The PDK used here is ASAP7 with modified .lib files: the timing, capacitance and power values were changed, while the .lef, .gds and wire RC files are unchanged. All results below are for the modified .lib, and differ from what the original PDK gives.

[src/rtl/pc_pkg.sv]
// Shared types and constants for the program-counter unit.
package pc_pkg;

    localparam int unsigned OP_W    = 3;
    localparam int unsigned CAUSE_W = 2;

    // Next-PC select; codes 6 and 7 are unused and fall back to sequential.
    typedef enum logic [OP_W-1:0] {
        OpSeq    = 3'd0,
        OpBranch = 3'd1,
        OpJump   = 3'd2,
        OpCall   = 3'd3,
        OpRet    = 3'd4,
        OpEret   = 3'd5
    } pc_op_t;

    typedef enum logic [CAUSE_W-1:0] {
        CauseNone     = 2'd0,
        CauseExt      = 2'd1,
        CauseMisalign = 2'd2,
        CauseRasUflow = 2'd3
    } trap_cause_t;

endpackage

[src/rtl/pc_ras.sv]
// Circular return-address stack: push on full overwrites the oldest entry,
// pop on empty is ignored.
module pc_ras #(
    parameter int unsigned XLEN      = 32,
    parameter int unsigned RAS_DEPTH = 4
) (
    input  logic                             clk,
    input  logic                             rst,
    input  logic                             push,
    input  logic                             pop,
    input  logic [XLEN-1:0]                  push_data,
    output logic [XLEN-1:0]                  top,
    output logic [$clog2(RAS_DEPTH+1)-1:0]   count,
    output logic                             empty,
    output logic                             full
);

    localparam int unsigned PTR_W = $clog2(RAS_DEPTH);
    localparam int unsigned CNT_W = $clog2(RAS_DEPTH + 1);
    localparam logic [PTR_W-1:0] PTR_LAST = PTR_W'(RAS_DEPTH - 1);
    localparam logic [CNT_W-1:0] CNT_MAX  = CNT_W'(RAS_DEPTH);

    logic [XLEN-1:0]  mem [RAS_DEPTH];
    logic [PTR_W-1:0] wr_q, wr_d;
    logic [CNT_W-1:0] count_q, count_d;

    function automatic logic [PTR_W-1:0] ptr_inc(input logic [PTR_W-1:0] p);
        return (p == PTR_LAST) ? '0 : p + 1'b1;
    endfunction

    function automatic logic [PTR_W-1:0] ptr_dec(input logic [PTR_W-1:0] p);
        return (p == '0) ? PTR_LAST : p - 1'b1;
    endfunction

    // wr_q points at the next free slot; the top of stack sits just below it.
    assign top   = mem[ptr_dec(wr_q)];
    assign count = count_q;
    assign empty = (count_q == '0);
    assign full  = (count_q == CNT_MAX);

    // Pointer and occupancy update.
    always_comb begin
        wr_d    = wr_q;
        count_d = count_q;
        if (push) begin
            wr_d = ptr_inc(wr_q);
            if (count_q != CNT_MAX) count_d = count_q + 1'b1;
        end else if (pop && (count_q != '0)) begin
            wr_d    = ptr_dec(wr_q);
            count_d = count_q - 1'b1;
        end
    end

    // Pointer and occupancy registers.
    always_ff @(posedge clk) begin
        if (rst) begin
            wr_q    <= '0;
            count_q <= '0;
        end else begin
            wr_q    <= wr_d;
            count_q <= count_d;
        end
    end

    // Entry storage; contents need no reset because count gates their use.
    always_ff @(posedge clk) begin
        if (push) mem[wr_q] <= push_data;
    end

    // The owner never pushes and pops in the same cycle.
    always_ff @(posedge clk) begin
        if (!rst) begin
            assert (!(push && pop)) else $error("pc_ras: simultaneous push and pop");
        end
    end

endmodule

[src/rtl/pc_unit.sv]
// Program-counter unit: next-PC selection, alignment check, traps, EPC and RAS.
module pc_unit
    import pc_pkg::*;
#(
    parameter int unsigned     XLEN         = 32,
    parameter int unsigned     INC          = 4,
    parameter logic [XLEN-1:0] RESET_VECTOR = 32'h0000_0000,
    parameter logic [XLEN-1:0] TRAP_VECTOR  = 32'h0000_0100,
    parameter int unsigned     RAS_DEPTH    = 4
) (
    input  logic                           clk,
    input  logic                           rst,
    input  logic                           stall,
    input  logic [OP_W-1:0]                op,
    input  logic [XLEN-1:0]                target,
    input  logic [XLEN-1:0]                offset,
    input  logic                           trap_req,
    output logic [XLEN-1:0]                pc_q,
    output logic [XLEN-1:0]                epc_q,
    output logic                           trap_taken,
    output logic [CAUSE_W-1:0]             trap_cause,
    output logic [$clog2(RAS_DEPTH+1)-1:0] ras_count,
    output logic                           ras_empty,
    output logic                           ras_full
);

    localparam logic [XLEN-1:0] ALIGN_MASK = XLEN'(INC - 1);
    localparam logic [XLEN-1:0] INC_W      = XLEN'(INC);

    logic [XLEN-1:0] pc_d, epc_d, cand, ras_top;
    logic            taken_q, taken_d, check_align, push, pop;
    trap_cause_t     cause_q, cause_d, fault;

    pc_ras #(
        .XLEN      (XLEN),
        .RAS_DEPTH (RAS_DEPTH)
    ) u_ras (
        .clk       (clk),
        .rst       (rst),
        .push      (push),
        .pop       (pop),
        .push_data (pc_q + INC_W),
        .top       (ras_top),
        .count     (ras_count),
        .empty     (ras_empty),
        .full      (ras_full)
    );

    assign trap_taken = taken_q;
    assign trap_cause = cause_q;

    // Next-PC selection and trap resolution; a trap overrides any PC chosen below.
    always_comb begin
        pc_d        = pc_q;
        epc_d       = epc_q;
        cause_d     = cause_q;
        taken_d     = 1'b0;
        push        = 1'b0;
        pop         = 1'b0;
        cand        = '0;
        check_align = 1'b0;
        fault       = CauseNone;

        if (trap_req) begin
            fault = CauseExt;
        end else if (!stall) begin
            case (op)
                OpBranch: begin
                    cand        = pc_q + offset;
                    check_align = 1'b1;
                end
                OpJump: begin
                    cand        = target;
                    check_align = 1'b1;
                end
                OpCall: begin
                    cand        = target;
                    check_align = 1'b1;
                    push        = ((target & ALIGN_MASK) == '0);
                end
                OpRet: begin
                    if (ras_empty) begin
                        fault = CauseRasUflow;
                    end else begin
                        // A misaligned return address still consumes its entry.
                        pop         = 1'b1;
                        cand        = ras_top;
                        check_align = 1'b1;
                    end
                end
                OpEret:  pc_d = epc_q;
                default: pc_d = pc_q + INC_W;
            endcase

            if (check_align) begin
                if ((cand & ALIGN_MASK) != '0) fault = CauseMisalign;
                else                           pc_d  = cand;
            end
        end

        if (fault != CauseNone) begin
            pc_d    = TRAP_VECTOR;
            epc_d   = pc_q;
            taken_d = 1'b1;
            cause_d = fault;
        end
    end

    // Architectural PC, EPC and trap status registers.
    always_ff @(posedge clk) begin
        if (rst) begin
            pc_q    <= RESET_VECTOR;
            epc_q   <= '0;
            taken_q <= 1'b0;
            cause_q <= CauseNone;
        end else begin
            pc_q    <= pc_d;
            epc_q   <= epc_d;
            taken_q <= taken_d;
            cause_q <= cause_d;
        end
    end

endmodule

[config.mk]
export PLATFORM = asap7
export DESIGN_NAME = pc_unit
export DESIGN_NICKNAME = d
export VERILOG_FILES = /design/src/rtl/pc_pkg.sv /design/src/rtl/pc_ras.sv /design/src/rtl/pc_unit.sv
export SDC_FILE = /design/constraint.sdc
export NUM_CORES = 1
export LEC_CHECK = 0
export BUFFER_PORTS_ARGS = -buffer_cell BUFx2_ASAP7_75t_R
export CELL_PAD_IN_SITES_DETAIL_PLACEMENT = 0
export CELL_PAD_IN_SITES_GLOBAL_PLACEMENT = 1
export CORE_AREA = 1 1 20.7 20.9
export CORNER = TC
export CTS_BUF_LIST = BUFx4_ASAP7_75t_R
export DETAILED_ROUTE_END_ITERATION = 10
export DIE_AREA = 0 0 21.7 21.9
export PLACE_DENSITY_LB_ADDON = 0.1
export SLEW_MARGIN = 25
export SYNTH_ARGS = -nofsm -noshare
export SYNTH_HDL_FRONTEND = slang
export SYNTH_SLANG_ARGS = --single-unit
export TC_NLDM_LIB_FILES = /design/modified/asap7sc7p5t_AO_RVT_TT_nldm_211120.lib /design/modified/asap7sc7p5t_INVBUF_RVT_TT_nldm_220122.lib /design/modified/asap7sc7p5t_OA_RVT_TT_nldm_211120.lib /design/modified/asap7sc7p5t_SIMPLE_RVT_TT_nldm_211120.lib /design/modified/asap7sc7p5t_SEQ_RVT_TT_nldm_220123.lib
export TNS_END_PERCENT = 50
[constraint.sdc]
# times in ps, capacitances in fF
create_clock -name clk -period 875 [get_ports clk]
set_clock_uncertainty 15 [all_clocks]
set_input_delay 43.75 -clock clk [delete_from_list [all_inputs] [get_ports clk]]
set_output_delay 43.75 -clock clk [all_outputs]
set_load 0.5 [all_outputs]
[asap7_excerpts/config.mk]
# Some lines of asap7/config.mk
# The design's config.mk overrides what is set with ?=.
export DONT_USE_CELLS          = *x1p*_ASAP7* *xp*_ASAP7*
export DONT_USE_CELLS          += SDF* ICG*
export IO_PLACER_H             ?= M4
export IO_PLACER_V             ?= M5
export MIN_ROUTING_LAYER       ?= M2
export MIN_CLK_ROUTING_LAYER   ?= M4
export MAX_ROUTING_LAYER       ?= M7
[asap7_excerpts/tech.lef]
# Some lines of asap7/lef/asap7_tech_1x_201209.lef
LAYER M1
  TYPE ROUTING ;
  DIRECTION VERTICAL ;
  PITCH 0.036 ;
  WIDTH 0.018 ;
END M1
LAYER M2
  TYPE ROUTING ;
  DIRECTION HORIZONTAL ;
  WIDTH 0.018 ;
  PITCH 0.045 0.036 ;
END M2
LAYER M3
  TYPE ROUTING ;
  DIRECTION VERTICAL ;
  PITCH 0.036 ;
  WIDTH 0.018 ;
END M3
LAYER M4
  TYPE ROUTING ;
  DIRECTION HORIZONTAL ;
  PITCH 0.048 ;
  WIDTH 0.024 ;
END M4
LAYER M5
  TYPE ROUTING ;
  DIRECTION VERTICAL ;
  PITCH 0.048 ;
  WIDTH 0.024 ;
END M5
LAYER M6
  TYPE ROUTING ;
  DIRECTION HORIZONTAL ;
  PITCH 0.064 ;
  WIDTH 0.032 ;
END M6
LAYER M7
  TYPE ROUTING ;
  DIRECTION VERTICAL ;
  PITCH 0.064 ;
  WIDTH 0.032 ;
  TYPE ROUTING ;
  DIRECTION VERTICAL ;
END M7
# Some lines of asap7/lef/asap7sc7p5t_28_R_1x_220121a.lef
SITE asap7sc7p5t
  CLASS CORE ;
  SIZE 0.054 BY 0.270 ;
END asap7sc7p5t
[asap7_excerpts/setRC.tcl]
# Some lines of asap7/setRC.tcl
# Resistance in kohm and capacitance in fF, per um of wire. Final timing uses extracted values instead.
set_layer_rc -layer M2 -resistance 4.62311E-02 -capacitance 1.84542E-01
set_layer_rc -layer M3 -resistance 3.63251E-02 -capacitance 1.53955E-01
set_layer_rc -layer M4 -resistance 2.03083E-02 -capacitance 1.89434E-01
set_layer_rc -layer M5 -resistance 1.93005E-02 -capacitance 1.71593E-01
set_layer_rc -layer M6 -resistance 1.18619E-02 -capacitance 1.76146E-01
set_layer_rc -layer M7 -resistance 1.25311E-02 -capacitance 1.47030E-01
set_wire_rc -signal -resistance 3.23151E-02 -capacitance 1.73323E-01
set_wire_rc -clock -resistance 5.13971E-02 -capacitance 1.44549E-01
[asap7_excerpts/modified/cells.lib]
/* modified .lib: these are not the original PDK's values */
/* Excerpt of the modified library that the flow read. Cells: for some kinds of gate, the type with
   the most instances after synthesis of run 1. Some cells of the worst setup path after synthesis
   of run 1 are included. Some of that path's arcs have their delay table, with only the index
   points near the path's slews and loads. Of an arc's conditions, only those that set its delay on
   the path are kept. The other tables are samples, cut to their first index points. All files have
   the units and conditions of the first. Other cells, attributes and tables are omitted. */
/* /design/modified/asap7sc7p5t_AO_RVT_TT_nldm_211120.lib (modified) */
library (asap7sc7p5t_AO_RVT_TT_nldm_211120) {
  delay_model : table_lookup;
  capacitive_load_unit (1,ff);
  leakage_power_unit : "1pW";
  time_unit : "1ps";
  voltage_unit : "1V";
  nom_voltage : 0.7;
  lu_table_template (delay_template_7x7_x1) {
    variable_1 : input_net_transition;
    variable_2 : total_output_net_capacitance;
  }
  power_lut_template (power_template_7x7_x1) {
    variable_1 : input_transition_time;
    variable_2 : total_output_net_capacitance;
  }
  cell (AO21x1_ASAP7_75t_R) {
    area : 0.08748;
    leakage_power () {
      value : 107.986;
    }
    pin (Y) {
      direction : output;
      function : "(A1 * A2) + (B)";
      internal_power () {
        related_pin : "B";
        when : "(!A1 * !A2)";
        rise_power (power_template_7x7_x1) {
          index_1 ("5, 10, 20");
          index_2 ("0.72, 1.44");
          values ( \
            "0.075804, 0.0788445", \
            "0.072684, 0.0755528", \
            "0.069627, 0.0720448" \
          );
        }
      }
    }
    pin (A1) {
      direction : input;
      capacitance : 0.628308;
    }
    pin (A2) {
      direction : input;
      capacitance : 0.644123;
    }
    pin (B) {
      direction : input;
      capacitance : 0.644933;
    }
  }
  cell (AO221x2_ASAP7_75t_R) {
    area : 0.16038;
    pin (Y) {
      direction : output;
      function : "(A1 * A2) + (B1 * B2) + (C)";
      timing () {
        related_pin : "B2";
        timing_sense : positive_unate;
        timing_type : combinational;
        when : "(A1 * !A2 * B1 * !C)";
        cell_fall (delay_template_7x7_x1) {
          index_1 ("20, 40");
          index_2 ("2.88, 5.76");
          values ( \
            "54.9056, 63.5371", \
            "62.9499, 71.5394" \
          );
        }
      }
    }
    pin (A1) {
      direction : input;
      capacitance : 0.532625;
    }
    pin (A2) {
      direction : input;
      capacitance : 0.493961;
    }
    pin (B1) {
      direction : input;
      capacitance : 0.584842;
    }
    pin (B2) {
      direction : input;
      capacitance : 0.547729;
    }
    pin (C) {
      direction : input;
      capacitance : 0.54385;
    }
  }
}
/* /design/modified/asap7sc7p5t_INVBUF_RVT_TT_nldm_220122.lib (modified) */
library (asap7sc7p5t_INVBUF_RVT_TT_nldm_211120) {
  lu_table_template (delay_template_7x7_x1) {
    variable_1 : input_net_transition;
    variable_2 : total_output_net_capacitance;
  }
  cell (BUFx2_ASAP7_75t_R) {
    area : 0.0729;
    leakage_power () {
      value : 96.8625;
    }
    pin (Y) {
      direction : output;
      function : "A";
    }
    pin (A) {
      direction : input;
      capacitance : 0.705248;
    }
  }
  cell (BUFx6f_ASAP7_75t_R) {
    area : 0.1458;
    pin (Y) {
      direction : output;
      function : "A";
      timing () {
        related_pin : "A";
        timing_sense : positive_unate;
        timing_type : combinational;
        cell_rise (delay_template_7x7_x1) {
          index_1 ("10, 20, 40, 80");
          index_2 ("2.88, 5.76, 11.52");
          values ( \
            "27.0928, 31.0801, 38.1067", \
            "32.5471, 36.5181, 43.5156", \
            "40.772, 44.8647, 51.939", \
            "51.987, 56.2718, 63.4692" \
          );
        }
      }
    }
    pin (A) {
      direction : input;
      capacitance : 1.58779;
    }
  }
  cell (INVx1_ASAP7_75t_R) {
    area : 0.04374;
    leakage_power () {
      value : 50.1356;
    }
    pin (Y) {
      direction : output;
      function : "!A";
      timing () {
        related_pin : "A";
        timing_sense : negative_unate;
        timing_type : combinational;
        cell_rise (delay_template_7x7_x1) {
          index_1 ("10, 20, 40, 80");
          index_2 ("0.72, 1.44, 2.88, 5.76");
          values ( \
            "8.61237, 11.4997, 17.1398, 28.4506", \
            "11.4773, 15.1159, 20.953, 32.1329", \
            "15.533, 20.4916, 27.9537, 39.5623", \
            "20.873, 27.8421, 38.3533, 53.7764" \
          );
        }
      }
    }
    pin (A) {
      direction : input;
      capacitance : 0.712917;
    }
  }
}
/* /design/modified/asap7sc7p5t_OA_RVT_TT_nldm_211120.lib (modified) */
library (asap7sc7p5t_OA_RVT_TT_nldm_211120) {
  lu_table_template (delay_template_7x7_x1) {
    variable_1 : input_net_transition;
    variable_2 : total_output_net_capacitance;
  }
  cell (OA211x2_ASAP7_75t_R) {
    area : 0.11664;
    leakage_power () {
      value : 196.473;
    }
    pin (Y) {
      direction : output;
      function : "(A1 * B * C) + (A2 * B * C)";
      timing () {
        related_pin : "A1";
        timing_sense : positive_unate;
        timing_type : combinational;
        cell_rise (delay_template_7x7_x1) {
          index_1 ("5, 10, 20");
          index_2 ("1.44, 2.88, 5.76");
          values ( \
            "30.4776, 35.3279, 43.4261", \
            "32.1099, 36.9664, 45.0549", \
            "35.6956, 40.5345, 48.5992" \
          );
        }
      }
    }
    pin (A1) {
      direction : input;
      capacitance : 0.512497;
    }
    pin (A2) {
      direction : input;
      capacitance : 0.542753;
    }
    pin (B) {
      direction : input;
      capacitance : 0.413503;
    }
    pin (C) {
      direction : input;
      capacitance : 0.424677;
    }
  }
}
/* /design/modified/asap7sc7p5t_SIMPLE_RVT_TT_nldm_211120.lib (modified) */
library (asap7sc7p5t_SIMPLE_RVT_TT_nldm_211120) {
  lu_table_template (delay_template_7x7_x1) {
    variable_1 : input_net_transition;
    variable_2 : total_output_net_capacitance;
  }
  power_lut_template (power_template_7x7_x1) {
    variable_1 : input_transition_time;
    variable_2 : total_output_net_capacitance;
  }
  cell (AND2x2_ASAP7_75t_R) {
    area : 0.08748;
    leakage_power () {
      value : 118.331;
    }
    pin (Y) {
      direction : output;
      function : "(A * B)";
    }
    pin (A) {
      direction : input;
      capacitance : 0.589658;
    }
    pin (B) {
      direction : input;
      capacitance : 0.642113;
    }
  }
  cell (AND3x2_ASAP7_75t_R) {
    area : 0.10206;
    pin (Y) {
      direction : output;
      function : "(A * B * C)";
      timing () {
        related_pin : "B";
        timing_sense : positive_unate;
        timing_type : combinational;
        cell_rise (delay_template_7x7_x1) {
          index_1 ("10, 20");
          index_2 ("1.44, 2.88, 5.76");
          values ( \
            "52.5977, 60.2558, 72.9649", \
            "56.7991, 64.4246, 77.1225" \
          );
        }
      }
    }
    pin (A) {
      direction : input;
      capacitance : 0.720359;
    }
    pin (B) {
      direction : input;
      capacitance : 0.671982;
    }
    pin (C) {
      direction : input;
      capacitance : 0.712619;
    }
  }
  cell (FAx1_ASAP7_75t_R) {
    area : 0.20412;
    pin (CON) {
      direction : output;
      function : "(!A * !B) + (!A * !CI) + (!B * !CI)";
      timing () {
        related_pin : "CI";
        timing_sense : negative_unate;
        timing_type : combinational;
        when : "(A * !B)";
        cell_fall (delay_template_7x7_x1) {
          index_1 ("20, 40, 80");
          index_2 ("1.44, 2.88");
          values ( \
            "34.5667, 47.2182", \
            "44.2216, 56.8641", \
            "57.7351, 74.5799" \
          );
        }
      }
    }
    pin (SN) {
      direction : output;
      function : "(A * B * !CI) + (A * !B * CI) + (!A * B * CI) + (!A * !B * !CI)";
    }
    pin (A) {
      direction : input;
      capacitance : 2.101;
    }
    pin (B) {
      direction : input;
      capacitance : 2.29622;
    }
    pin (CI) {
      direction : input;
      capacitance : 1.71863;
    }
  }
  cell (MAJx2_ASAP7_75t_R) {
    area : 0.13122;
    leakage_power () {
      value : 239.902;
    }
    pin (Y) {
      direction : output;
      function : "(A * B) + (A * C) + (B * C)";
    }
    pin (A) {
      direction : input;
      capacitance : 0.687261;
    }
    pin (B) {
      direction : input;
      capacitance : 1.29687;
    }
    pin (C) {
      direction : input;
      capacitance : 1.10286;
    }
  }
  cell (NAND2x1_ASAP7_75t_R) {
    area : 0.08748;
    leakage_power () {
      value : 69.339;
    }
    pin (Y) {
      direction : output;
      function : "(!A) + (!B)";
      timing () {
        related_pin : "A";
        timing_sense : negative_unate;
        timing_type : combinational;
        cell_fall (delay_template_7x7_x1) {
          index_1 ("20, 40, 80, 160");
          index_2 ("0.72, 1.44");
          values ( \
            "19.1461, 23.6536", \
            "23.8003, 29.3564", \
            "29.3134, 36.9232", \
            "34.369, 45.1575" \
          );
        }
      }
    }
    pin (A) {
      direction : input;
      capacitance : 1.29714;
    }
    pin (B) {
      direction : input;
      capacitance : 1.29733;
    }
  }
  cell (NOR2x1_ASAP7_75t_R) {
    area : 0.08748;
    leakage_power () {
      value : 96.0135;
    }
    pin (Y) {
      direction : output;
      function : "(!A * !B)";
      timing () {
        related_pin : "A";
        timing_sense : negative_unate;
        timing_type : combinational;
        cell_rise (delay_template_7x7_x1) {
          index_1 ("5, 10, 20");
          index_2 ("0.72, 1.44");
          values ( \
            "14.7189, 19.1684", \
            "17.1035, 21.5881", \
            "20.8895, 25.8797" \
          );
        }
      }
    }
    pin (A) {
      direction : input;
      capacitance : 1.12152;
    }
    pin (B) {
      direction : input;
      capacitance : 1.13924;
    }
  }
  cell (OR2x2_ASAP7_75t_R) {
    area : 0.08748;
    leakage_power () {
      value : 165.205;
    }
    pin (Y) {
      direction : output;
      function : "(A) + (B)";
      timing () {
        related_pin : "A";
        timing_sense : positive_unate;
        timing_type : combinational;
        cell_rise (delay_template_7x7_x1) {
          index_1 ("5, 10");
          index_2 ("1.44, 2.88");
          values ( \
            "21.3067, 25.1918", \
            "23.3383, 27.2418" \
          );
        }
      }
    }
    pin (A) {
      direction : input;
      capacitance : 0.557389;
    }
    pin (B) {
      direction : input;
      capacitance : 0.57284;
    }
  }
  cell (XNOR2x2_ASAP7_75t_R) {
    area : 0.16038;
    leakage_power () {
      value : 184.499;
    }
    pin (Y) {
      direction : output;
      function : "(A * B) + (!A * !B)";
      timing () {
        related_pin : "A";
        timing_sense : positive_unate;
        timing_type : combinational;
        when : "B";
        cell_rise (delay_template_7x7_x1) {
          index_1 ("5, 10");
          index_2 ("1.44, 2.88");
          values ( \
            "33.963, 39.6948", \
            "35.7537, 41.4848" \
          );
        }
      }
      internal_power () {
        related_pin : "B";
        when : "!A";
        rise_power (power_template_7x7_x1) {
          index_1 ("5, 10");
          index_2 ("1.44, 2.88");
          values ( \
            "0.484794, 0.492554", \
            "0.480875, 0.488313" \
          );
        }
      }
    }
    pin (A) {
      direction : input;
      capacitance : 0.992108;
    }
    pin (B) {
      direction : input;
      capacitance : 0.959155;
    }
  }
}
/* /design/modified/asap7sc7p5t_SEQ_RVT_TT_nldm_220123.lib (modified) */
library (asap7sc7p5t_SEQ_RVT_TT_nldm_220123) {
  lu_table_template (delay_template_7x7) {
    variable_1 : input_net_transition;
    variable_2 : total_output_net_capacitance;
  }
  power_lut_template (passive_power_template_7x1) {
    variable_1 : input_transition_time;
  }
  cell (DFFHQNx1_ASAP7_75t_R) {
    area : 0.2916;
    leakage_power () {
      value : 264.198;
    }
    pin (QN) {
      direction : output;
      function : "IQN";
      timing () {
        related_pin : "CLK";
        timing_sense : non_unate;
        timing_type : rising_edge;
        cell_fall (delay_template_7x7) {
          index_1 ("5, 10");
          index_2 ("2.88, 5.76, 11.52");
          values ( \
            "78.9862, 95.6374, 123.284", \
            "81.3154, 97.9671, 125.607" \
          );
        }
      }
    }
    pin (CLK) {
      direction : input;
      capacitance : 0.422515;
      internal_power () {
        when : "(!D * !QN)";
        fall_power (passive_power_template_7x1) {
          index_1 ("5, 10");
          values ( \
            "0.579575, 0.576109" \
          );
        }
      }
    }
    pin (D) {
      direction : input;
      capacitance : 0.497352;
    }
    ff (IQN,IQNN) {
      clocked_on : "CLK";
      next_state : "!D";
    }
  }
}
The following results are with the modified .lib, not the original.
## Use of the excerpt's cells after synthesis of run 1

Instances and area:

| library cell | number | area (µm²) |
|---|---|---|
| AO21x1 | 224 | 19.596 |
| DFFHQNx1 | 200 | 58.320 |
| INVx1 | 136 | 5.949 |
| NAND2x1 | 103 | 9.010 |
| OA211x2 | 98 | 11.431 |
| NOR2x1 | 95 | 8.311 |
| AND2x2 | 93 | 8.136 |
| BUFx2 | 93 | 6.780 |
| XNOR2x2 | 75 | 12.028 |
| OR2x2 | 54 | 4.724 |
| MAJx2 | 14 | 1.837 |
| BUFx6f | 5 | 0.729 |
| FAx1 | 2 | 0.408 |
| AND3x2 | 2 | 0.204 |
| AO221x2 | 1 | 0.160 |
| types not in the excerpt (29) | 304 | 36.086 |
| total | 1499 | 183.708 |

## Cell delays on the worst setup path before layout of run 1

Ideal clock, no wire load.

| launch | value |
|---|---|
| path type | register -> register |
| clock arrival at the launching flip-flop | 0.0 ps |

Arcs:

| library cell | pins | transitions | slew at the input (ps) | fanout | load capacitance (fF) | arc delay (ps) |
|---|---|---|---|---|---|---|
| DFFHQNx1 | CLK->QN | rise->fall | 0.0 | 4 | 4.05 | 83.4 |
| INVx1 | A->Y | fall->rise | 56.8 | 7 | 4.21 | 38.4 |
| AND2x2 | A->Y | rise->rise | 48.1 | 1 | 1.72 | 52.2 |
| FAx1 | CI->CON | rise->fall | 25.1 | 2 | 1.70 | 39.3 |
| FAx1 | CON->SN | fall->rise | 67.1 | 1 | 1.30 | 47.9 |
| NAND2x1 | A->Y | rise->fall | 79.6 | 1 | 0.54 | 27.4 |
| AO221x2 | B2->Y | fall->fall | 27.4 | 3 | 2.88 | 57.9 |
| AND2x4 | B->Y | fall->fall | 26.4 | 4 | 2.45 | 45.5 |
| INVx1 | A->Y | fall->rise | 17.6 | 1 | 0.67 | 10.6 |
| AND3x2 | B->Y | rise->rise | 11.4 | 1 | 1.59 | 54.0 |
| BUFx6f | A->Y | rise->rise | 27.5 | 9 | 7.99 | 42.4 |
| AND2x4 | B->Y | rise->rise | 27.1 | 10 | 7.74 | 55.9 |
| BUFx6f | A->Y | rise->rise | 40.3 | 10 | 6.24 | 45.5 |
| AND3x1 | C->Y | rise->rise | 23.8 | 1 | 0.64 | 47.4 |
| AO21x2 | B->Y | rise->rise | 23.7 | 1 | 0.50 | 25.4 |

| end of the path | value |
|---|---|
| arrival time | 673.1 ps |
| data required time | 833.0 ps |
| path slack | 159.9 ps |

The following results are with the modified .lib, not the original.
==> metrics, run 1 <==
post-synthesis async set-or-reset flop share=0; Finish-stage setup viols=0; cells along the critical path=INVx1, AND2x2, FAx1, NAND2x1, AO221x2, AND2x4, INVx1, AND3x2, AND2x4, AND5x1, OR3x2; worst min path class=in -> reg; die width=21.70 um; DIE AREA=475.2 um2; core area=387.4 um2; Yosys top cell by area=DFFHQNx1; critical setup path kind=reg -> reg; Most used DFF post-synth=DFFHQNx1; worst r2r src=pc_q[0]; fin crit period=774.5 ps; sequential element share of the synthesized area=0.3175; worst reg2reg endpoint=pc_q[25]; leakage power=194.3 nW; Antenna diodes=0; initial core utilization=0.4742; Slowest cell on crit path=AND5x1; Synth area leaders=DFFHQNx1, AO21x1, XNOR2x2; Cell Area, Placed=193.8 um2; CTS sink cnt=200; largest net degree at the start of global routing=49; run status=finished clean; design area=200.0 um2; final worst-path setup slack=100.5 ps; maxcap violations=0; crit path capture type=register; M4 Usage GRT=0.03142; TritonCTS clock tree=done; hold path startpoint=target[13]; CP arrival=894 ps; setup TNS=0 ps; Post-CTS Resized=0; actual slew at the worst max-slew pin=231.9 ps; Post-Syn Nets=1572; CTS H-tree lvls=4; Yosys reg bits=200; FMAX=1291 MHz; final wirelength=4.788 mm; commonest cells in the netlist=AO21x1, DFFHQNx1, INVx1, NAND2x1, OA211x2; Crit Path Max Fanout=37; Register-to-Register Path Depth=11; Filler cells=2171; row count=73; CTS Buf Count=17; Final nets=1709; Final Cycle Share=0.8852; starting DRC count in detailed routing=between 300 and 400; Power Dens Cells=between 2000 and 3000 mW/mm2; post-placement worst setup slack=~120 ps; 1st-pass router iterations=5; vias per std cell=approximately 8; I/O Buffers=142; Worst Setup EP=pc_q[25]; Setup crit start=pc_q[0]; count leader, synth=AO21x1; Skew-Pair Late Insertion Delay=151 ps; Avg Inst Size Synth=0.1226 um2; WL per Instance=between 2 and 3 um; Mapped Cells=roughly 1500; max_slew headroom=0.2754; Data required, critical path=995 ps; max-slew violations=0; Final Hold Viols=0; Vias=14325; Post-Syn Area=183.7 um2; IO Count=143; crit start category=register; worst vdd ir=1.064 mV; flop2flop setup slack=100 ps; CP max stage delay=106 ps; gr usage total=0.1180; post-synth top area share=0.3175; Layout area overhead=8.857%; root buf cell=BUFx4; layout cell share with drive strength beyond 1=0.4033; Final GP Congestion=between 0.6 and 0.7; Die H=21.90 um; RSZ-0062 raised after global routing=no; antenna viol nets, final=0; Synth cell types=44; Yosys Warn Count=1; Fin Hold WS=8.850 ps; hpwl dp=about 3.5 mm; busiest grt layer=M2; GRT overflow=0; DR DRC count=0; grt M3 use=0.2203; global-route wire length before repair=7.028 mm; CTS max path bufs=2; clk slew on worst S/H paths=51 ps; vias in the first global route=about 12000; M2 Usage GRT=0.2960
## repair_timing
item                                   4_1_cts  5_1_grt
setup buffers                                0        0
setup endpoints to repair                    0        0
endpoints found under the hold margin       29        7
hold buffers                                40        7
## stage by stage
step / power (W) / utilization / std cells
after global placement: 0.0004231 / 0.4981 / 1711
after floorplan: 0.0003999 / - / 1499
after CTS: 0.0005501 / 0.5149 / 1788
after global routing: 0.0005649 / 0.5162 / 1795
after detailed placement: 0.0004233 / 0.5002 / 1716
final: 0.0005485 / 0.5162 / 1795
## cells by family after synthesis
logic type	count (synthesis)	synth area share
buffers and inverters	237	0.07452
DFF	200	0.3175
xor gates and xnor gates	86	0.07516
and+or+nand+nor	450	0.2200
adders and majority gates	16	0.01222
AOI/OAI and AO/OA	510	0.3006
## area by class of cell
| cell class | count | area, um2 | area share |
|---|---|---|---|
| clock buffers | 19 | 1.939 | 0.009697 |
| clock inverters | 13 | 0.8311 | 0.004156 |
| inverters | 137 | 6.022 | 0.03011 |
| multi-input cells | 1062 | 111.7 | 0.5585 |
| flip-flops and latches | 200 | 58.36 | 0.2918 |
| well taps | 146 | 4.257 | 0.02129 |
| repair buffers | 218 | 16.87 | 0.08435 |
## power breakdown
part | internal, W | switching, W
Sequential | 0.000290 | 0.0000123
Combinational | 0.0000556 | 0.0000576
Clock | 0.0000433 | 0.0000896
## critical path, delay by kind of cell (launching register included)
kind	cells	cell delay (ps)
AOI/OAI and AO/OA	1	59
adders and majority gates	1	93
buffers and inverters	2	59
DFF	1	104
and+or+nand+nor	7	415
## layout by cell type, fill, tap and decap left out, types with 3 or more instances in the layout
cell,synthesis,routed
MAJx2,14,14
AND2x2,93,93
AOI211x1,3,3
NAND2x1,103,103
XOR2x2,10,10
OR3x1,31,31
OA211x2,98,98
OA21x2,50,50
BUFx4,0,19
OR4x1,5,5
XNOR2x2,75,75
AO222x2,5,5
OR5x1,3,3
OAI21x1,37,37
NOR3x1,4,4
AND4x1,9,9
AOI21x1,9,9
DFFHQNx1,200,198
BUFx3,2,21
AO22x1,17,17
INVx1,136,140
OR2x2,54,54
AO221x1,48,48
NOR2x1,95,95
INVx2,1,6
AO21x1,224,224
BUFx2,93,189
AND2x4,3,3
AND3x1,41,41
BUFx6f,5,5
AO32x1,7,7
## routing by layer
layer | wire (um) | part of all wire
M5 | 155 | 0.032
M4 | 442 | 0.092
M6 | 0 | 0
M3 | 2147 | 0.45
M2 | 2037 | 0.43
M7 | 5 | 0.0010
## sequential cells by signal, summed over array words and instances (netlist names)
signal and cells:
u_ras.count 3, pc_q 32, u_ras.wr_q 2, epc_q 32
trap_cause 2, u_ras.mem 128, trap_taken 1
## worst min path at each step
stage | cells after the start | to | slack, ps
floorplan | 1 | u_ras.wr_q[0] | 22
global placement | 2 | u_ras.wr_q[0] | 67
detailed placement | 2 | u_ras.wr_q[0] | 68
CTS | 5 | pc_q[19] | 0.7
global route | 5 | pc_q[16] | 0.6
finish | 5 | pc_q[13] | 9
Power figures use the tool's default switching activity.
==> inputs of run 2 (changes only) <==
--- a/config.mk
+++ b/config.mk
@@ -13,7 +13,7 @@
 export CTS_BUF_LIST = BUFx4_ASAP7_75t_R
 export DETAILED_ROUTE_END_ITERATION = 10
 export DIE_AREA = 0 0 21.7 21.9
-export PLACE_DENSITY_LB_ADDON = 0.1
+export PLACE_DENSITY_LB_ADDON = 0.05
 export SLEW_MARGIN = 25
 export SYNTH_ARGS = -nofsm -noshare
 export SYNTH_HDL_FRONTEND = slang
The following results are with the modified .lib, not the original.
==> metrics, run 2 (synthesis gave the netlist of run 1 again) <==
run status=finished clean; cells along the critical path=INVx1, AND2x2, FAx1, NAND2x1, AO221x2, AND2x4, INVx1, AND3x2, AND2x4, AND5x1, OR3x2; die width=21.70 um; I/O Buffers=142; CTS H-tree lvls=4; TritonCTS clock tree=done; max-slew violations=0; Skew-Pair Late Insertion Delay=155 ps; Placed Cells incl. Taps=1712; CTS Buf Count=17; GRT overflow=0; Data required, critical path=about 1000 ps; CP arrival=952 ps; max reg flops=128; CTS max path bufs=2; CP top delay family=simple AND/OR/NAND/NOR gates; vias per std cell=7.989; fin crit period=831.4 ps; setup TNS=0 ps; global-route wire length before repair=7.042 mm; Layout area overhead=9.690%; actual slew at the worst max-slew pin=218.4 ps; DIE AREA=475.2 um2; Finish-stage setup viols=0; worst vdd ir=0.9601 mV; RSZ-0062 raised after global routing=no; final wirelength=4.776 mm; IO Count=approximately 140; largest register by flop count=u_ras.mem; Vias=14341; hold path startpoint=stall; Die H=21.90 um; layout cell share with drive strength beyond 1=0.4057; clk slew on worst S/H paths=53 ps; most frequent cells in the layout=AO21x1, DFFHQNx1, BUFx2; crit path capture type=register; biggest regs=u_ras.mem (128), epc_q (32), pc_q (32); hpwl dp=about 3.5 mm; maxcap violations=0; Final GP Congestion=0.6146; DR DRC count=0; flop2flop setup slack=44 ps; largest net degree at the start of global routing=82; Register-to-Register Path Depth=11; critical setup path kind=reg -> reg; fin cells=1795; root buf cell=BUFx4; Post-CTS Resized=0; hold endpoint=pc_q[2]; max_slew headroom=0.3175; row count=73; core area=387.4 um2; worst r2r src=pc_q[0]; Fin Hold WS=5.338 ps; Power Dens Cells=2744 mW/mm2; Antenna diodes=0; antenna viol nets, final=0; WL per Instance=around 2.7 um; Worst Hold Depth=5; worst reg2reg endpoint=pc_q[25]; CP max stage delay=roughly 110 ps; FMAX=1203 MHz; vias in the first global route=12254; Final nets=1710; leakage power=about 200 nW; starting DRC count in detailed routing=292; Slowest cell on crit path=AND2x4; worst min path class=in -> reg; most common cell after layout, fill and taps aside=AO21x1; Bufs and invs on worst path=2; crit start category=register; Final Hold Viols=0; Crit Path Max Fanout=37; initial core utilization=0.4742; 1st-pass router iterations=4; CTS sink cnt=200; Final Cycle Share=0.9501; gr usage total=0.1181
-- run 2: changes by cell type in the layout (fill, tap and decap cells not counted), moves of 2 or more --
cell,before,now
BUFx24,0,4
INVx1,140,136
INVx3,0,3
BUFx10,2,0
BUFx4,19,17
-- run 2: timing repair --
item	4_1_cts	5_1_grt
setup buffers	0	0
hold buffers	42	4
endpoints found under the hold margin	37	4
-- run 2: cell type report --
class | count | area [um2]
sequential | 200 | 58.36
tap | 146 | 4.257
multi-input combinational | 1062 | 111.7
timing repair buffer | 219 | 18.40
clock buffer | 17 | 1.735
fill | 2201 | 185.9
inverter | 137 | 6.022
clock inverter | 14 | 1.035
-- run 2: worst min-delay path, stage by stage --
cell    delay (ps)
BUFx2           22
BUFx2           44
INVx1           23
AO21x1          33
AND2x2          33
-- run 2: metal layers --
| metal | GRT usage | part of all wire | routed length [um] |
|---|---|---|---|
| M2 | 0.3110 | 0.44 | 2099 |
| M7 | 0 | 0 | 0 |
| M4 | 0.02035 | 0.085 | 404 |
| M3 | 0.2194 | 0.45 | 2148 |
| M5 | 0.02601 | 0.026 | 124 |
| M6 | 0 | 0 | 0 |
-- run 2: through the flow --
stage	total power [W]	utilization	setup slack [ps]	area [um2]
after global placement	0.0004234	0.4992	78.08	193.4
after CTS	0.0005527	0.5147	54.62	199.4
final	0.0005529	0.5201	43.65	201.5
after detailed placement	0.0004235	0.4997	73.03	193.6
after floorplan	0.0003999	-	159.9	183.7
after global routing	0.0005681	0.5201	34.38	201.5
-- run 2: report_power, final --
part	leakage, nW	internal, W	switching (W)	total, W
Combinational	144	0.0000569	0.0000579	0.000115
Sequential	50.6	0.000290	0.0000122	0.000302
Clock	2.52	0.0000411	0.0000947	0.000136
Total	197	0.000388	0.000165	0.000553
-- run 2: worst max path at each step --
stage / from / endpoint / cells after the start
after floorplan: pc_q[0] / pc_q[20] / 13
after global placement: pc_q[0] / pc_q[25] / 11
after detailed placement: pc_q[0] / pc_q[25] / 11
after CTS: pc_q[0] / pc_q[25] / 11
after global routing: pc_q[0] / pc_q[25] / 11
final: pc_q[0] / pc_q[25] / 11
==> inputs of run 3 (changes only) <==
--- a/config.mk
+++ b/config.mk
@@ -8,11 +8,11 @@
 export BUFFER_PORTS_ARGS = -buffer_cell BUFx2_ASAP7_75t_R
 export CELL_PAD_IN_SITES_DETAIL_PLACEMENT = 0
 export CELL_PAD_IN_SITES_GLOBAL_PLACEMENT = 1
-export CORE_AREA = 1 1 20.7 20.9
+export CORE_AREA = 1 1 17.1 25.3
 export CORNER = TC
 export CTS_BUF_LIST = BUFx4_ASAP7_75t_R
 export DETAILED_ROUTE_END_ITERATION = 10
-export DIE_AREA = 0 0 21.7 21.9
+export DIE_AREA = 0 0 18.1 26.3
 export PLACE_DENSITY_LB_ADDON = 0.05
 export SLEW_MARGIN = 25
 export SYNTH_ARGS = -nofsm -noshare
The following results are with the modified .lib, not the original.
==> metrics, run 3 (synthesis gave the netlist of run 1 again) <==
Clk pwr share=0.268; Crit Path Max Fanout=37; crit start category=register; initial core utilization=0.4767; critical setup path kind=reg -> reg; max reg flops=128; final wirelength=4.868 mm; core area=about 390 um2; Net Sw Power=0.0001764 W; CP arrival=943 ps; actual slew at the worst max-slew pin=230.2 ps; antenna viol nets, final=0; starting DRC count in detailed routing=between 300 and 400; I/O Buffers=approximately 140; cells along the critical path=INVx1, AND2x2, FAx1, NAND2x1, AO221x2, AND2x4, INVx1, AND3x2, AND2x4, AND5x1, OR3x2; largest register by flop count=u_ras.mem; maxcap violations=0; worst vdd ir=1.159 mV; Setup crit start=pc_q[0]; worst r2r src=pc_q[0]; Data required, critical path=996 ps; sequential power share=0.530; largest net degree at the start of global routing=63; Skew-Pair Late Insertion Delay=156 ps; vias in the first global route=12512; most common cell after layout, fill and taps aside=AO21x1; FMAX=roughly 1200 MHz; max-slew violations=0; Die H=around 26 um; worst reg2reg endpoint=pc_q[25]; die width=18.10 um; fin cells=1824; Filler cells=2164; leakage power=193.6 nW; TritonCTS clock tree=done; 1st-pass router iterations=4; Post-CTS Resized=0; Final Cycle Share=0.9394; Placed Cells incl. Taps=1743; design area=202.2 um2; Comb pwr share=0.201; setup TNS=0 ps; Finish-stage setup viols=0; biggest regs=u_ras.mem (128), epc_q (32), pc_q (32); most frequent cells in the layout=AO21x1, DFFHQNx1, BUFx2; global-route wire length before repair=7.190 mm; hold path startpoint=target[13]; hpwl dp=between 3 and 4 mm; Layout area overhead=10.08%; clk slew on worst S/H paths=54 ps; CTS Buf Count=17; WL per Instance=between 2 and 3 um; run status=finished clean; Power Dens Cells=2820 mW/mm2; Final GP Congestion=0.5949; vias per std cell=7.922; RSZ-0062 raised after global routing=no; worst min path class=in -> reg; DR DRC count=0; root buf cell=BUFx4; gr usage total=0.1209; Final Hold Viols=0; crit path capture type=register; CTS H-tree lvls=4; layout cell share with drive strength beyond 1=0.4052; CP max stage delay=~110 ps; CTS sink cnt=200; Final nets=~1700; flop2flop setup slack=53 ps; internal power=0.0003936 W; Vias=14449; fin crit period=822.0 ps; DIE AREA=476.0 um2; max_slew headroom=0.2807; Antenna diodes=0; IO Count=143; row count=89; Slowest cell on crit path=AND2x4; GRT overflow=0; Worst Setup EP=pc_q[25]; Switching Share=0.3094; Power Total=0.0005702 W; CTS max path bufs=2; Register-to-Register Path Depth=11; Cell Area, Placed=194.0 um2
run 3: changes by cell type in the layout (fill, tap and decap cells not counted), sizes merged:
cell,before,now
BUF,236,233
CKINVDC,0,7
INV,151,144
run 3: critical path, delay by kind of cell, from the launching register on:
kind / cells / cell delay, ps
AND/OR/NAND/NOR: 7 / 464
flip-flops: 1 / 106
adder cells (fa/ha/maj): 1 / 93
AO/OA/AOI/OAI: 1 / 59
buffers and inverters: 2 / 58
run 3: area by class of cell:
class	count	area (um2)	area share
clock buffers	18	1.837	0.009084
well taps	178	5.190	0.02567
inverters	137	6.022	0.02978
flip-flops and latches	200	58.36	0.2886
clock inverters	14	2.858	0.01413
repair buffers	215	16.26	0.08039
multi-input cells	1062	111.7	0.5523
run 3: per-stage QoR:
step           utilization  setup slack (ps)  hold WS (ps)
5_1_grt             0.5247             35.22        0.5976
6_report            0.5247             53.02         12.76
3_3_place_gp        0.5033             77.73         68.12
2_1_floorplan            -             159.9         21.62
3_5_place_dp        0.5033             75.87         67.44
4_1_cts             0.5236             60.20        0.2554
run 3: per-layer routing:
| metal | share of wire | wire length (um) | GRT usage |
|---|---|---|---|
| M4 | 0.082 | 397 | 0.02020 |
| M5 | 0.023 | 111 | 0.02350 |
| M2 | 0.39 | 1914 | 0.2875 |
| M7 | 0 | 0 | 0 |
| M3 | 0.50 | 2445 | 0.2529 |
| M6 | 0 | 0 | 0 |
run 3: power by group through the flow:
stage	Clock, W	Sequential [W]	Combinational (W)
after floorplan	0	0.000313	0.0000867
after global placement	0	0.000315	0.000109
after detailed placement	0	0.000315	0.000110
after CTS	0.000154	0.000302	0.000114
after global routing	0.000162	0.000303	0.000120
final	0.000153	0.000302	0.000115
run 3: how the worst min path moves through the flow:
stage | depth (start not counted) | endpoint
finish | 5 | pc_q[13]
detailed placement | 2 | u_ras.wr_q[0]
global placement | 2 | u_ras.wr_q[0]
global route | 5 | pc_q[13]
CTS | 5 | pc_q[17]
floorplan | 1 | u_ras.wr_q[0]
run 3: timing repair:
item                      4_1_cts  5_1_grt
setup buffers                   0        0
hold buffers                   43        6
hold endpoints to repair       38        6
